===== config.mk =====
export PLATFORM = ihp-sg13g2
export DESIGN_NAME = dmem_access_unit
export DESIGN_NICKNAME = d
export VERILOG_FILES = /design/src/rtl/dmem_access_unit.sv
export SDC_FILE = /design/constraint.sdc
export NUM_CORES = 1
export LEC_CHECK = 0
export ABC_AREA = 1
export CORE_ASPECT_RATIO = 1.25
export CORE_UTILIZATION = 30
export DETAILED_ROUTE_END_ITERATION = 8
export DONT_BUFFER_PORTS = 1
export HOLD_SLACK_MARGIN = 0.1
export PLACE_DENSITY = 0.44
export SYNTH_ARGS = -nofsm -noshare
export SYNTH_HDL_FRONTEND = slang
export SYNTH_SLANG_ARGS = --single-unit

===== constraint.sdc =====
create_clock -name clock -period 5.6 [get_ports clock]
set_input_delay 0.28 -clock clock [delete_from_list [all_inputs] [get_ports clock]]
set_output_delay 0.28 -clock clock [all_outputs]
set_load 0.02 [all_outputs]

===== src/rtl/dmem_access_unit.sv =====
// rtl/dmem_access_unit.sv - memory-stage front end that drives dmemory and splits misaligned accesses into bytes
module dmem_access_unit #(
    parameter logic MISALIGN_SPLIT = 1'b1
) (
    input  logic        clock,
    input  logic        reset,
    input  logic        req_valid,
    output logic        req_ready,
    input  logic        req_write,
    input  logic [1:0]  req_size,
    input  logic        req_unsigned,
    input  logic [31:0] req_addr,
    input  logic [31:0] req_wdata,
    output logic        resp_valid,
    output logic [31:0] resp_rdata,
    output logic        resp_split,
    output logic        resp_error,
    output logic [31:0] mem_address,
    output logic        mem_read_write,
    output logic [1:0]  mem_access_size,
    output logic        mem_load_un,
    output logic [31:0] mem_data_in,
    input  logic [31:0] mem_data_out
);

    typedef enum logic [1:0] {S_IDLE, S_ACCESS, S_SPLIT, S_RESP} state_t;

    localparam logic [1:0] SZ_HALF = 2'd1;
    localparam logic [1:0] SZ_WORD = 2'd2;
    localparam logic [1:0] SZ_BAD  = 2'd3;

    state_t      state_q;
    logic        write_q;
    logic [1:0]  size_q;
    logic        uns_q;
    logic [31:0] addr_q;
    logic [31:0] wdata_q;
    logic [1:0]  k_q;
    logic [31:0] asm_q;
    logic [31:0] asm_d;

    logic        resp_valid_q;
    logic [31:0] resp_rdata_q;
    logic        resp_split_q;
    logic        resp_error_q;
    logic [31:0] mem_addr_q;
    logic        mem_rw_q;
    logic [1:0]  mem_size_q;
    logic        mem_un_q;
    logic [31:0] mem_din_q;

    logic        misaligned_req;
    logic [1:0]  k_next;
    logic [1:0]  last_k;
    logic [7:0]  next_wbyte;
    logic [31:0] split_result;

    // Request classification and split-sequence helpers
    always_comb begin
        misaligned_req = ((req_size == SZ_HALF) && req_addr[0]) ||
                         ((req_size == SZ_WORD) && (req_addr[1:0] != 2'b00));
        k_next         = k_q + 2'd1;
        last_k         = (size_q == SZ_WORD) ? 2'd3 : 2'd1;
        next_wbyte     = wdata_q[{k_next, 3'b000} +: 8];
        asm_d          = asm_q;
        asm_d[{k_q, 3'b000} +: 8] = mem_data_out[7:0];
        split_result   = (size_q == SZ_WORD) ? asm_d
                       : {{16{asm_d[15] & ~uns_q}}, asm_d[15:0]};
    end

    // Single FSM: latches the request, sequences memory accesses and registers every output
    always_ff @(posedge clock) begin
        if (reset) begin
            state_q      <= S_IDLE;
            write_q      <= 1'b0;
            size_q       <= 2'd0;
            uns_q        <= 1'b0;
            addr_q       <= 32'd0;
            wdata_q      <= 32'd0;
            k_q          <= 2'd0;
            asm_q        <= 32'd0;
            resp_valid_q <= 1'b0;
            resp_rdata_q <= 32'd0;
            resp_split_q <= 1'b0;
            resp_error_q <= 1'b0;
            mem_addr_q   <= 32'd0;
            mem_rw_q     <= 1'b0;
            mem_size_q   <= 2'd0;
            mem_un_q     <= 1'b0;
            mem_din_q    <= 32'd0;
        end else begin
            case (state_q)
                S_IDLE: begin
                    if (req_valid) begin
                        write_q <= req_write;
                        size_q  <= req_size;
                        uns_q   <= req_unsigned;
                        addr_q  <= req_addr;
                        wdata_q <= req_wdata;
                        k_q     <= 2'd0;
                        asm_q   <= 32'd0;
                        if ((req_size == SZ_BAD) || (misaligned_req && !MISALIGN_SPLIT)) begin
                            state_q      <= S_RESP;
                            resp_valid_q <= 1'b1;
                            resp_error_q <= 1'b1;
                            resp_rdata_q <= 32'd0;
                            resp_split_q <= 1'b0;
                        end else if (misaligned_req) begin
                            state_q    <= S_SPLIT;
                            mem_addr_q <= req_addr;
                            mem_rw_q   <= req_write;
                            mem_size_q <= 2'd0;
                            mem_un_q   <= 1'b1;
                            mem_din_q  <= {24'd0, req_wdata[7:0]};
                        end else begin
                            state_q    <= S_ACCESS;
                            mem_addr_q <= req_addr;
                            mem_rw_q   <= req_write;
                            mem_size_q <= req_size;
                            mem_un_q   <= req_unsigned;
                            mem_din_q  <= req_wdata;
                        end
                    end
                end
                S_ACCESS: begin
                    state_q      <= S_RESP;
                    resp_valid_q <= 1'b1;
                    resp_rdata_q <= write_q ? 32'd0 : mem_data_out;
                    resp_split_q <= 1'b0;
                    resp_error_q <= 1'b0;
                    mem_addr_q   <= 32'd0;
                    mem_rw_q     <= 1'b0;
                    mem_size_q   <= 2'd0;
                    mem_un_q     <= 1'b0;
                    mem_din_q    <= 32'd0;
                end
                S_SPLIT: begin
                    if (!write_q) begin
                        asm_q <= asm_d;
                    end
                    if (k_q == last_k) begin
                        state_q      <= S_RESP;
                        resp_valid_q <= 1'b1;
                        resp_rdata_q <= write_q ? 32'd0 : split_result;
                        resp_split_q <= 1'b1;
                        resp_error_q <= 1'b0;
                        mem_addr_q   <= 32'd0;
                        mem_rw_q     <= 1'b0;
                        mem_size_q   <= 2'd0;
                        mem_un_q     <= 1'b0;
                        mem_din_q    <= 32'd0;
                    end else begin
                        k_q        <= k_next;
                        mem_addr_q <= addr_q + {30'd0, k_next};
                        mem_din_q  <= {24'd0, next_wbyte};
                    end
                end
                default: begin
                    state_q      <= S_IDLE;
                    resp_valid_q <= 1'b0;
                    resp_rdata_q <= 32'd0;
                    resp_split_q <= 1'b0;
                    resp_error_q <= 1'b0;
                end
            endcase
        end
    end

    assign req_ready       = (state_q == S_IDLE);
    assign resp_valid      = resp_valid_q;
    assign resp_rdata      = resp_rdata_q;
    assign resp_split      = resp_split_q;
    assign resp_error      = resp_error_q;
    assign mem_address     = mem_addr_q;
    // Reset must stop the byte being written at the aborting edge, so the write strobe is masked by it
    assign mem_read_write  = mem_rw_q & ~reset;
    assign mem_access_size = mem_size_q;
    assign mem_load_un     = mem_un_q;
    assign mem_data_in     = mem_din_q;

endmodule

==> Word-level counts from Yosys, hierarchy flattened <==
Index checks and enable logic that the tools add are counted.
{ "classes": {"addsub": 3, "n_mul": 0, "div_mod_pow": 0, "magnitude_cmp": 0, "eq_ne": 13, "shifts": 3, "muxes": 50, "n_bitwise": 4, "reduce_logical": 14} }
{ "ops": {"columns": ["operator", "count"], "rows": [
  ["$mux 32", 14],
  ["$pmux 32 s3", 3],
  ["$pmux 32 s2", 1],
  ["$add 32x2->32", 1],
  ["$bwmux 32", 1],
  ["$shift 8x7->32 const A", 1],
  ["$shiftx 32x6->8", 1],
  ["$shiftx 8x7->32", 1],
  ["$mux 2", 11],
  ["$pmux 2 s3", 2],
  ["$reduce_and 3->1", 4],
  ["$mux 1", 11],
  ["$ne 2x2->1 const B", 5],
  ["$pmux 1 s3", 3],
  ["$eq 2x2->1 const B", 4],
  ["$mux 8", 1],
  ["$neg 5->7", 1],
  ["$eq 2x1->1 const B", 2],
  ["$pmux 1 s2", 2],
  ["$pmux 2 s2", 1],
  ["$reduce_and 2->1", 2],
  ["$reduce_and 4->1", 1],
  ["$reduce_bool 2->1", 2],
  ["$reduce_bool 3->1", 1],
  ["other kinds (8)", 11]
]} }
{ "totals": {"ff_bits": 207, "latchBits": 0, "ramBits": 0, "mem_bits_ro": 0, "inputBits": 103, "n_memories": 0} }

==> Longest topological paths before layout <==
{ "logic_depth": {"word_depth": 8, "depth_mapped": 18} }

==> Worst setup path before layout <==
Ideal clock, no wire load.
{ "synth_timing": {"path_type": "reg-to-reg", "start": "register k_q[0]", "end": "register mem_addr_q[31] (netlist: mem_address[31])", "arrival_time_ns": 2.075, "required_time_ns": 5.478, "setup_slack_ns": 3.403, "stages_incl_launch_ff": 19, "period_less_slack_ns": 2.197, "cell_sequence": "dfrbpq_1 buf_16 xnor2_1 nand2_1 a21oi_2 nor3_2 nand4_1 nor3_2 nand4_1 nor3_2 nand3_1 buf_4 nor3_2 nand3_1 nor3_2 nand2_2 nand2_1 nand3_1 a21oi_2"} }
{ "synth_via": {"elab_chain_len": 4} }
{ "synth_lines": {"columns": ["element", "line_no", "text"], "rows": [
  ["start: declaration", "38", "logic [1:0] k_q;"],
  ["start signal: assignment", "153", "k_q <= k_next;"],
  ["$add 2x1->2", "62", "k_next = k_q + 2'd1;"],
  ["$add 32x2->32", "154", "mem_addr_q <= addr_q + {30'd0, k_next};"],
  ["$mux 32 *", "141", "if (k_q == last_k) begin"],
  ["$pmux 32 s3 *", "92", "case (state_q)"],
  ["end signal: assignment", "110", "mem_addr_q <= req_addr;"],
  ["end signal: assignment", "117", "mem_addr_q <= req_addr;"],
  ["end signal: assignment", "154", null],
  ["end: declaration", "46", "logic [31:0] mem_addr_q;"]
]} }
Mark *: on every way between the ends. The rest lies on a longest branch, timed or not.
A chain may end at the register's enable or synchronous reset.

==> Worst setup path after layout <==
Ends and elaborated chain as after synthesis.

==> run metrics <==
status complete, no violations; GPL Wtd Cong 0.504; Skew-Pair Late Insertion Delay 320 ps; starting density of the core 30.3%; FF+latch count, synth 207; Min Hold Slack 126 ps; Hold Crit Class input port to register; Pwr Total 4420 µW; crit share post-route 50.7%; placed instance area 20300 µm²; yosys warns 1; PD cells 193 nW/µm²; TritonCTS Buffers 31; Detailed Route WL 46.9 mm; Worst-path clk slew 30 ps; largest net degree at the start of global routing 38; mean post-synth cell area 15.3 µm²; vias in the first global route 9266; Worst Reg-to-Reg Cells 16; Worst path most repeated cell nor3_2; skew final 9.48 ps; first-pass GRT wire length 68.2 mm; H-tree depth 2; root buffer cell buf_8; slew of the pin with the lowest slew margin 432 ps; crit-path max cell delay 280 ps; die width 258 µm; RSZ-0062 raised after global routing false; post-CTS setup buffers 0; grt ovf 0; n_diodes 0; final setup vio count 0; TritonCTS clock tree done; Top Ports 207; P&R area growth vs syn 22.7%; Mapped Cells 1221; HPWL after detailed placement 35.9 mm; DRT iter0 DRCs 405; Total Routing Usage GR 7.37%; Final Slew Violations 0; Rel. slew slack 82.8%; fin util 37.2%; hold path depth 2; CP Class register to register; critical path, cell by cell xnor2_1, nand2_1, a21oi_2, nor3_2, nand4_1, nor3_2, nand4_1, nor3_2, nand3_1, nor3_2, nand3_1, nor3_2, nand2_2, nand2_1, nand3_1, a21oi_2; Final Instance Area 22900 µm²; hold_buf cts 63; Startpoint Class register; total negative slack 0 ps; Port Buffers 0; Die Height 314 µm; share of cells above drive strength 1 3.06%; Critical Path RT 5790 ps; Pre-antenna DRT Iters 5; via count 9023; max_cap viols 0; min Tclk post-route 2840 ps; max-fanout violation count 0; Tapcells 0; register area share after synthesis 54.4%; ANT nets after route 0; number of distinct library cells after synthesis 29; Final nets 1670; wire per inst 29.9 µm; core area 61500 µm²; final hold violation count 0; Die ar. 80900 µm²; CP max FO 8; cells resized by post-CTS repair 0; FP Rows 73; Post-Synthesis Cell Area 18600 µm²; # DRC 0; Critical Path AT 3030 ps; Clock Sinks 207; Worst setup EP type register; Via density 5.75; maximum VDD drop 6.05 mV; slowest CP cell nand4_1; antenna violations before repair 0; Max Buffers Root-to-Sink 3; Max Freq 0.352 GHz; Pleak 2.50 µW
## cell type report
cell class	instances	area (µm²)
Tie cell	207	1500
Multi-Input combinational cell	787	7020
Fill cell	4003	38600
Timing Repair Buffer	199	2100
Clock inverter	1	5.44
Clock buffer	33	1390
Sequential cell	207	10100
Inverter	134	731
## Yosys cell counts, drive strengths merged
| master | n | area, µm² |
|---|---|---|
| o21ai | 261 | 2370 |
| nand3 | 39 | 354 |
| a21oi | 204 | 1870 |
| nand4 | 2 | 21.8 |
| xnor2 | 1 | 14.5 |
| xor2 | 1 | 14.5 |
| inv | 134 | 731 |
| tiehi | 1 | 7.26 |
| a22oi | 23 | 250 |
| nor2b | 3 | 27.2 |
| a221oi | 8 | 116 |
| nor3 | 41 | 408 |
| nand2b | 2 | 18.1 |
| dfrbpq | 207 | 10100 |
| a21o | 9 | 114 |
| nand2 | 96 | 704 |
| nor4 | 2 | 21.8 |
| nand3b | 3 | 38.1 |
| buf | 92 | 748 |
| nor2 | 92 | 682 |
## metrics by stage
stage | setup WS [ps] | cells
floorplan | 3400 | 1427
global placement | 2820 | 1456
detailed placement | 2780 | 1456
CTS | 2760 | 1553
global route | 2430 | 1568
finish | 2760 | 1568
## flip-flops by register name, summed over array words and instances, names as in the netlist, 2 cells and up
register and count:
addr_q 32, asm_q 32, mem_address 32, mem_data_in 32, resp_rdata 32, wdata_q 32
k_q 2, mem_access_size 2, size_q 2, state_q 2
## layout by cell type, fill, tap and decap left out, drive strengths merged
master and count:
a21o 9, a21oi 204, a221oi 8, a22oi 23, buf 160, dfrbpq 207
dlygate4sd3 72, inv 135, nand2 96, nand2b 2, nand3 39, nand3b 3
nand4 2, nor2 92, nor2b 3, nor3 41, nor4 2, o21ai 261
tiehi 207, xnor2 1, xor2 1
## cell families (layout without fill, tap and decap cells)
logic type,after synthesis,in the layout,share of synthesized area (%)
compound gates,505,505,25.3
xor+xnor,2,2,0.156
buf+inv,226,367,7.93
flops,207,207,54.4
other cells,1,207,0.0389
simple gates,280,280,12.2
## critical path, delay by kind of cell (launching register included)
kind            cells  cell delay (ps)
compound gates      2              170
xor+xnor            1              170
flops               1              270
simple gates       13             2110
## layer usage
layer	global-route usage, %	up-vias	wire [µm]
Metal4	0	0	780
Metal3	12.6	120	22200
Metal2	17.2	4094	23900
Metal5	0	-	0
Metal1	-	4809	-
## where the power goes
part	internal, µW	total (µW)	switching, µW
sequential	2340	2560	211
combinational	205	622	416
clock	788	1240	450
total	3340	4420	1080
## final timing paths
path,startpoint,endpoint,slack (ps)
max reg2reg,k_q[0],mem_address[31],2760
max,k_q[0],mem_address[31],2760
min,req_wdata[23],wdata_q[23],130
min reg2reg,wdata_q[8],wdata_q[8],290
Power figures use the tool's default switching activity.
